File: src/rtl/seg7_scan_pkg.sv
// Shared types, constants and the hex font
// for the multiplexed 7-segment display stage.
package seg7_scan_pkg;

  typedef logic [7:0] seg_t;

  localparam seg_t       SEG_OFF = 8'hFF;
  localparam logic [3:0] SEL_OFF = 4'hF;

  typedef enum logic [1:0] {
    SOLID     = 2'd0,
    BLINK_ON  = 2'd1,
    BLINK_OFF = 2'd2
  } blink_state_e;

  // Active-low font, bit order {g,f,e,d,c,b,a}.
  function automatic logic [6:0] hex_to_seg(
    input logic [3:0] nib
  );
    logic [6:0] s;
    case (nib)
      4'h0: s = 7'h40;
      4'h1: s = 7'h79;
      4'h2: s = 7'h24;
      4'h3: s = 7'h30;
      4'h4: s = 7'h19;
      4'h5: s = 7'h12;
      4'h6: s = 7'h02;
      4'h7: s = 7'h78;
      4'h8: s = 7'h00;
      4'h9: s = 7'h10;
      4'hA: s = 7'h08;
      4'hB: s = 7'h03;
      4'hC: s = 7'h46;
      4'hD: s = 7'h21;
      4'hE: s = 7'h06;
      4'hF: s = 7'h0E;
    endcase
    return s;
  endfunction

endpackage

File: src/rtl/seg7_decode.sv
// Nibble to segment pattern with blanking
// and decimal-point control, all active-low.
module seg7_decode
  import seg7_scan_pkg::*;
(
  input  logic [3:0] nibble,
  input  logic       blank,
  input  logic       dp_on,
  output seg_t       seg
);

  // Blanked digits go fully dark, DP included.
  always_comb begin
    seg = {~dp_on, hex_to_seg(nibble)};
    if (blank) seg = SEG_OFF;
  end

endmodule

File: src/rtl/seg7_scan.sv
// Scans a 16-bit value onto a 4-digit muxed
// 7-segment display with frame-aligned updates.
module seg7_scan
  import seg7_scan_pkg::*;
#(
  parameter int SCAN_DIV     = 1000,
  parameter int BLINK_FRAMES = 64
) (
  input  logic        CLK,
  input  logic        rst,
  input  logic [15:0] disp_value,
  input  logic        disp_we,
  input  logic        blank_lz,
  input  logic        do_halt,
  output logic [7:0]  SEG,
  output logic [3:0]  SEG_SEL
);

  localparam int PW = $clog2(SCAN_DIV);
  localparam int FW = $clog2(BLINK_FRAMES) + 1;

  localparam logic [PW-1:0] PRESC_MAX =
    PW'(SCAN_DIV - 1);
  localparam logic [FW-1:0] FRAME_MAX =
    FW'(BLINK_FRAMES - 1);

  logic [PW-1:0] presc_q, presc_d;
  logic [1:0]    digit_q, digit_d;
  logic [15:0]   shown_q, shown_d;
  logic [15:0]   pending_q, pending_d;
  logic          pend_v_q, pend_v_d;
  logic [FW-1:0] frame_cnt_q, frame_cnt_d;
  blink_state_e  state_q, state_d;
  seg_t          seg_q, seg_d;
  logic [3:0]    sel_q, sel_d;

  logic          wrap;
  logic          boundary;
  logic          blink_off_d;
  logic [3:0]    nib;
  logic          lz;
  logic          dp_on;
  seg_t          dec_seg;
  logic [3:0]    sel_hot;

  assign wrap     = (presc_q == PRESC_MAX);
  assign boundary = wrap && (digit_q == 2'd3);

  // Slot prescaler and digit counter.
  always_comb begin
    presc_d = presc_q + 1'b1;
    digit_d = digit_q;
    if (wrap) begin
      presc_d = '0;
      digit_d = digit_q + 2'd1;
    end
  end

  // Pending/shown transfer; a write in the
  // boundary cycle is kept for the next frame.
  always_comb begin
    shown_d   = shown_q;
    pending_d = pending_q;
    pend_v_d  = pend_v_q;
    if (boundary && pend_v_q) begin
      shown_d  = pending_q;
      pend_v_d = 1'b0;
    end
    if (disp_we) begin
      pending_d = disp_value;
      pend_v_d  = 1'b1;
    end
  end

  // Blink FSM: halves counted in whole frames.
  always_comb begin
    state_d     = state_q;
    frame_cnt_d = frame_cnt_q;
    unique case (state_q)
      SOLID: begin
        frame_cnt_d = '0;
        if (do_halt) state_d = BLINK_ON;
      end
      BLINK_ON, BLINK_OFF: begin
        if (!do_halt) begin
          state_d     = SOLID;
          frame_cnt_d = '0;
        end else if (boundary) begin
          if (frame_cnt_q == FRAME_MAX) begin
            frame_cnt_d = '0;
            state_d = (state_q == BLINK_ON) ?
                      BLINK_OFF : BLINK_ON;
          end else begin
            frame_cnt_d = frame_cnt_q + 1'b1;
          end
        end
      end
      default: begin
        state_d     = SOLID;
        frame_cnt_d = '0;
      end
    endcase
  end

  assign blink_off_d = (state_d == BLINK_OFF);

  // Digit mux and leading-zero detection.
  always_comb begin
    nib = shown_q[3:0];
    lz  = 1'b0;
    unique case (digit_q)
      2'd0: begin
        nib = shown_q[3:0];
        lz  = 1'b0;
      end
      2'd1: begin
        nib = shown_q[7:4];
        lz  = (shown_q[15:4] == 12'd0);
      end
      2'd2: begin
        nib = shown_q[11:8];
        lz  = (shown_q[15:8] == 8'd0);
      end
      2'd3: begin
        nib = shown_q[15:12];
        lz  = (shown_q[15:12] == 4'd0);
      end
      default: begin
        nib = shown_q[3:0];
        lz  = 1'b0;
      end
    endcase
  end

  assign dp_on   = do_halt && (digit_q == 2'd0);
  assign sel_hot = ~(4'b0001 << digit_q);

  seg7_decode u_dec (
    .nibble (nib),
    .blank  (blank_lz && lz),
    .dp_on  (dp_on),
    .seg    (dec_seg)
  );

  // Output staging: dark for the dead-time
  // cycle after a wrap, selects off while blinked.
  always_comb begin
    seg_d = dec_seg;
    sel_d = sel_hot;
    if (wrap) begin
      seg_d = SEG_OFF;
      sel_d = SEL_OFF;
    end else if (blink_off_d) begin
      sel_d = SEL_OFF;
    end
  end

  // All state and the output pins.
  always_ff @(posedge CLK or negedge rst) begin
    if (!rst) begin
      presc_q     <= '0;
      digit_q     <= '0;
      shown_q     <= '0;
      pending_q   <= '0;
      pend_v_q    <= 1'b0;
      frame_cnt_q <= '0;
      state_q     <= SOLID;
      seg_q       <= SEG_OFF;
      sel_q       <= SEL_OFF;
    end else begin
      presc_q     <= presc_d;
      digit_q     <= digit_d;
      shown_q     <= shown_d;
      pending_q   <= pending_d;
      pend_v_q    <= pend_v_d;
      frame_cnt_q <= frame_cnt_d;
      state_q     <= state_d;
      seg_q       <= seg_d;
      sel_q       <= sel_d;
    end
  end

  assign SEG     = seg_q;
  assign SEG_SEL = sel_q;

endmodule

File: config.mk
export PLATFORM = asap7
export DESIGN_NAME = seg7_scan
export DESIGN_NICKNAME = d
export VERILOG_FILES = /design/src/rtl/seg7_scan_pkg.sv /design/src/rtl/seg7_decode.sv /design/src/rtl/seg7_scan.sv
export SDC_FILE = /design/constraint.sdc
export NUM_CORES = 1
export LEC_CHECK = 0
export BUFFER_PORTS_ARGS = -buffer_cell BUFx2_ASAP7_75t_R
export CAP_MARGIN = 20
export CORE_MARGIN = 1
export CORE_UTILIZATION = 25
export CORNER = WC
export CTS_CLUSTER_SIZE = 20
export DETAILED_ROUTE_END_ITERATION = 6
export MAX_ROUTING_LAYER = M5
export PLACE_DENSITY_LB_ADDON = 0.08
export SYNTH_ARGS = -nofsm -noshare
export SYNTH_HDL_FRONTEND = slang
export SYNTH_SLANG_ARGS = --single-unit
export TNS_END_PERCENT = 100
File: constraint.sdc
# times in ps, capacitances in fF
create_clock -name CLK -period 480 [get_ports CLK]
set_input_delay 120 -clock CLK [delete_from_list [all_inputs] [get_ports CLK]]
set_output_delay 120 -clock CLK [all_outputs]
set_load 5 [all_outputs]
# --- Yosys cells after proc, flatten, opt, wreduce, memory -nomap -nowiden ---
# Memory sizes are Yosys's and may differ from the RTL's.
# Index checks and enable logic that the tools add are counted.
classes:
  add_sub_neg: 3
  multipliers: 0
  n_div: 0
  n_lt_le_gt_ge: 0
  n_eq_ne: 9
  shifts: 1
  muxes: 19
  bitwise_logic: 2
  reduce_logical: 11
op_table:
  columns: ["operator", "count"]
  rows:
  - ["$mux W7", 4]
  - ["$mux W8", 2]
  - ["$pmux W4 S4", 1]
  - ["$logic_not A12 Y1", 1]
  - ["$add A10 B1 Y10 const B", 1]
  - ["$eq A10 B10 Y1 const B", 1]
  - ["$mux W10", 1]
  - ["$mux W2", 5]
  - ["$eq A2 B2 Y1 const B", 4]
  - ["$logic_not A8 Y1", 1]
  - ["$mux W4", 2]
  - ["$add A7 B1 Y7 const B", 1]
  - ["$eq A7 B6 Y1 const B", 1]
  - ["$eq A2 B1 Y1 const B", 2]
  - ["$logic_and A1 B1 Y1", 4]
  - ["$logic_not A2 Y1", 2]
  - ["$logic_not A4 Y1", 1]
  - ["$not A4 Y4", 1]
  - ["$pmux W1 S4", 1]
  - ["$pmux W2 S2", 1]
  - ["$shl A1 B2 Y4 const A", 1]
  - ["$ne A3 B3 Y1 const B", 1]
  - ["$add A2 B1 Y2 const B", 1]
  - ["$mux W1", 2]
  - ["other kinds (3)", 3]
totals:
  regBits: 66
  latchBits: 0
  ramBits: 0
  romBits: 112
  out_inout_bits: 12
  mem_count: 1
memory_table:
  columns: ["name", "words", "width", "rd", "rd_clocked_by_memory_dff", "write_ports", "line_no", "text"]
  rows:
  - ["(no name shown)", 16, 7, 1, 0, 0, "seg7_scan_pkg.sv:21", "case (nib)"]

# --- Logic depth before layout (Yosys ltp) ---
logic_depth:
  ltp_word: 9
  depth_mapped: 7
  depth_no_buf: 5

# --- By module ---
# Synthesis repeated with hierarchy kept, for this count alone.
hier_totals:
  cells_unflattened: 314
  hier_area_um2: 47.720
by_module_without_submodules:
  columns: ["mod", "instances", "cells_per_inst", "area_per_inst_um2", "seq_area_each_um2"]
  rows:
  - ["seg7_scan", 1, 273, 43.696, 25.019]
  - ["seg7_decode", 1, 41, 4.024, 0.000]

# --- Worst setup path after synthesis ---
# Ideal clock, no wire load.
synth_timing:
  path_type: "register to register"
  from: "reg presc_q[0]"
  to: "reg shown_q[7]"
  setup_time_ps: 38.2
  t_arrival_ps: 410.0
  required_ps: 441.8
  setup_slack_ps: 31.8
  path_stages_with_launch: 7
  synth_period_minus_slack_ps: 448.2
  cell_sequence: "DFFASRHQNx1 > NOR3x1 > AND5x1 > NAND2x1 > OR2x2 > BUFx2 > AOI21x1"
synth_between:
  elab_chain_len: 3
synth_lines:
  columns: ["element", "line_no", "text"]
  rows:
  - ["from (decl)", "seg7_scan.sv:27", "logic [PW-1:0] presc_q, presc_d;"]
  - ["from (signal assigned)", "seg7_scan.sv:171", "presc_q <= presc_d;"]
  - ["$eq A10 B10 Y1", "seg7_scan.sv:46", "assign wrap = (presc_q == PRESC_MAX);"]
  - ["$logic_and A1 B1 Y1", "seg7_scan.sv:47", "assign boundary = wrap && (digit_q == 2'd3);"]
  - ["$logic_and A1 B1 Y1", "seg7_scan.sv:65", "if (boundary && pend_v_q) begin"]
  - ["to (signal assigned)", "seg7_scan.sv:173", "shown_q <= shown_d;"]
  - ["to (decl)", "seg7_scan.sv:29", "logic [15:0] shown_q, shown_d;"]
# No other way between the ends.
# A chain may end at the register's enable or synchronous reset.

# --- Worst setup path after layout ---
layout_timing:
  from: "reg presc_q[1]"
  to: "reg sel_q[0], in the netlist SEG_SEL[0]"
layout_between:
  elab_chain_len: 8
layout_lines:
  columns: ["element", "line_no", "text"]
  rows:
  - ["$eq A10 B10 Y1 (*)", "seg7_scan.sv:46", null]
  - ["$logic_and A1 B1 Y1", "seg7_scan.sv:47", null]
  - ["$mux W2", "seg7_scan.sv:88", "end else if (boundary) begin"]
  - ["$mux W2", "seg7_scan.sv:85", "if (!do_halt) begin"]
  - ["$pmux W2 S2", "seg7_scan.sv:79", "unique case (state_q)"]
  - ["$eq A2 B2 Y1", "seg7_scan.sv:105", "assign blink_off_d = (state_d == BLINK_OFF);"]
  - ["$mux W4", "seg7_scan.sv:153", "end else if (blink_off_d) begin"]
  - ["$mux W4 (*)", "seg7_scan.sv:150", "if (wrap) begin"]
  - ["net sel_d[0]", "seg7_scan.sv:35", "logic [3:0] sel_q, sel_d;"]
  - ["to (signal assigned)", "seg7_scan.sv:179", "sel_q <= sel_d;"]
  - ["to (decl)", "seg7_scan.sv:35", null]
# The timed path passes the listed nets; every way through them passes the cells marked *.

==> flow_summary.toml <==
[run_status]
status = "completed"

[synthesis]
synth_top_area_cell = "DFFASRHQNx1"
ys.warnings.count = 1
ys_seq_area_share_pct = 51.2
synth-seq-cells = 66
yosysTopAreaCellShare_pct = 51.2
avgSynthCellArea_um2 = 0.161
ys_async_sr_fraction_pct = 100
synthTopCellsByArea = "DFFASRHQNx1, AO211x2, AO21x1, AND2x2, NOR2x1"
syn-instance-count = 304
syn_area_um2 = 48.9
synth.distinct_cells = 31
dominantRegCellSynth = "DFFASRHQNx1"

[clock_tree]
htreeDepth = 3
ctsResizeCount = 0
insertion_delay_ps = 92
hold_buffers = 0
numCtsBuffers = 9
cts.sinks = 66
cts_root_buf = "BUFx4"
cts_tree = "done"
clkTransAtPathRegs_ps = 35
cts_buffer_depth = 2
postCtsSetupBuffers = 0

[die]
core.rowCount = 51
top_level_ports = 33
die_w_um = 16.0
design.core.area_um2 = 192
die_h_um = 16.0
start_util_pct = 25.5
dieArea_um2 = 255

[routing]
drc = 0
drtAntennaViolNets = 0
drt_iter0_drc = 72
post_drt_wl_per_cell_um = 1.72
viasPerCell = 5.90
vias = 3104
routed_wl_um = 904
dr.pass1.iters = 4

[power_and_ir_drop]
pwr-share-comb_pct = 7.8
p_leak_nw = 639
clockPowerShare_pct = 47.1
p_sw_mw = 0.0616
p_per_area_nw_per_um2 = 3280
p_int_mw = 0.133
power_mw = 0.195
power_frac_seq_pct = 45.0
switching_share_pct = 31.6
ir_drop_mv = 0.999

[cells_and_area]
drive_above_1_share_pct = 31.8
final_cell_mix = "DFFASRHQNx1, TIEHIx1, BUFx2"
antenna_cells = 0
syn2layout_area_growth_pct = 21.5
fillCellCount = 940
multi_input_area_um2 = 21.7
seq_area_um2 = 25.0
nets = 440

[timing]
fin_crit_ps = 457
achievable-frequency_mhz = 2190
setup_tns_ps = 0
relSlewSlack_pct = 52.2
finalSetupViolCount = 0
period_share_pct = 95.1
skew_ps = 6.18
rsz0062_at_grt = "false"
drv_slew = 0
worst_pin_slew_ps = 153
hold_violations = 0

[job]
maxCapViolations = 0

[place]
port_buffers = 32
hpwlAfterDp_um = 663
routabilityCongestion = 0.581

[critical_path]
timing.rr.start = "presc_q[1]"
reg2reg_to = "SEG_SEL[0]"
start_kind = "flip-flop"
crit_required_ps = 566
r2r_setup_slack_ps = 23
critPathArrivalTime_ps = 542
worstPathMaxFanout = 5
criticalPathCategory = "flip-flop to flip-flop"
reg2reg_depth = 5
cp-end-kind = "flip-flop"

[global_routing]
first_global_vias = 2866
grt_pass1_wl_um = 1480
grt.overflow.total = 0
grt_max_degree = 33
grt_usage_pct = 5.89

[worst_hold_path]
hold_path_class = "input port to asynchronous set/reset pin"
-- worst max-delay path: stages, from the launching register on --
cell	delay (ps)
DFFASRHQNx1	122
OR3x1	63
OR5x1	91
OR4x1	81
AO211x2	48
OR3x1	46
-- synthesized netlist by cell type (8+ instances only) --
cell and count:
BUFx2 12, OA21x2 8, AND3x1 14, INVx1 26
NAND2x1 15, AO21x1 24, AO211x2 9, DFFASRHQNx1 66
AOI21x1 12, AND2x2 23, OR3x1 14, NOR2x1 22
OA211x2 12
-- power groups by stage --
stage | clock, mW | combinational (mW) | sequential [mW]
2_1_floorplan | 0 | 0.00928 | 0.0899
6_report | 0.0919 | 0.0153 | 0.0878
4_1_cts | 0.0952 | 0.0154 | 0.0878
3_5_place_dp | 0 | 0.0154 | 0.0903
5_1_grt | 0.0997 | 0.0165 | 0.0880
3_3_place_gp | 0 | 0.0153 | 0.0903
-- logic make-up (layout without fill, tap and decap cells) --
group | count (synthesis) | after routing | share of synthesized area, %
and+or+nand+nor | 108 | 108 | 20.3
AOI/OAI and AO/OA | 82 | 82 | 21.5
DFF | 66 | 66 | 51.2
buffers and inverters | 39 | 94 | 4.30
xor gates and xnor gates | 7 | 7 | 2.30
adders and majority gates | 1 | 1 | 0.268
other | 1 | 66 | 0.0895
-- state kept, by name, summed over array words and instances (netlist names) --
register,cells
SEG_SEL,4
presc_q,10
SEG,8
pend_v_q,1
state_q,2
digit_q,2
frame_cnt_q,7
shown_q,16
pending_q,16
-- layout make-up --
cell class              instances  area share, %
inverters                      26           1.92
flip-flops and latches         66           42.1
clock buffers                  11           2.14
multi-input cells             198           36.6
well taps                     102           5.01
tie cells                      66           4.86
clock inverters                 5          0.761
repair buffers                 52           6.63
-- through the flow --
stage	utilization, %	hold slack [ps]	worst slack, ps	cells	cell area (µm²)
finish	31.0	29.2	23.5	526	59.4
global route	31.0	22.9	7.73	526	59.4
CTS	31.0	27.5	21.5	526	59.4
detailed placement	30.1	85.8	26.2	510	57.7
global placement	30.1	83.8	28.4	510	57.7
floorplan	-	77.2	31.8	369	51.7
-- routing by layer --
layer / GRT usage, % / vias up / routed length [µm]
M1: - / 1221 / -
M2: 11.3 / 1763 / 433
M3: 7.72 / 96 / 400
M4: 1.69 / 24 / 47
M5: 1.68 / 0 / 23
M6: - / 0 / 0
M7: - / - / 0
-- worst max-delay path by stage --
stage,to,depth (start not counted),start,slack [ps]
6_report,SEG_SEL[0],5,presc_q[1],23
5_1_grt,SEG[5],5,digit_q[0],8
4_1_cts,SEG_SEL[2],5,presc_q[1],22
3_5_place_dp,SEG_SEL[2],5,presc_q[1],26
3_3_place_gp,SEG_SEL[0],5,presc_q[1],28
2_1_floorplan,shown_q[7],6,presc_q[0],32
No activity file was read; power rests on OpenSTA's default activity.
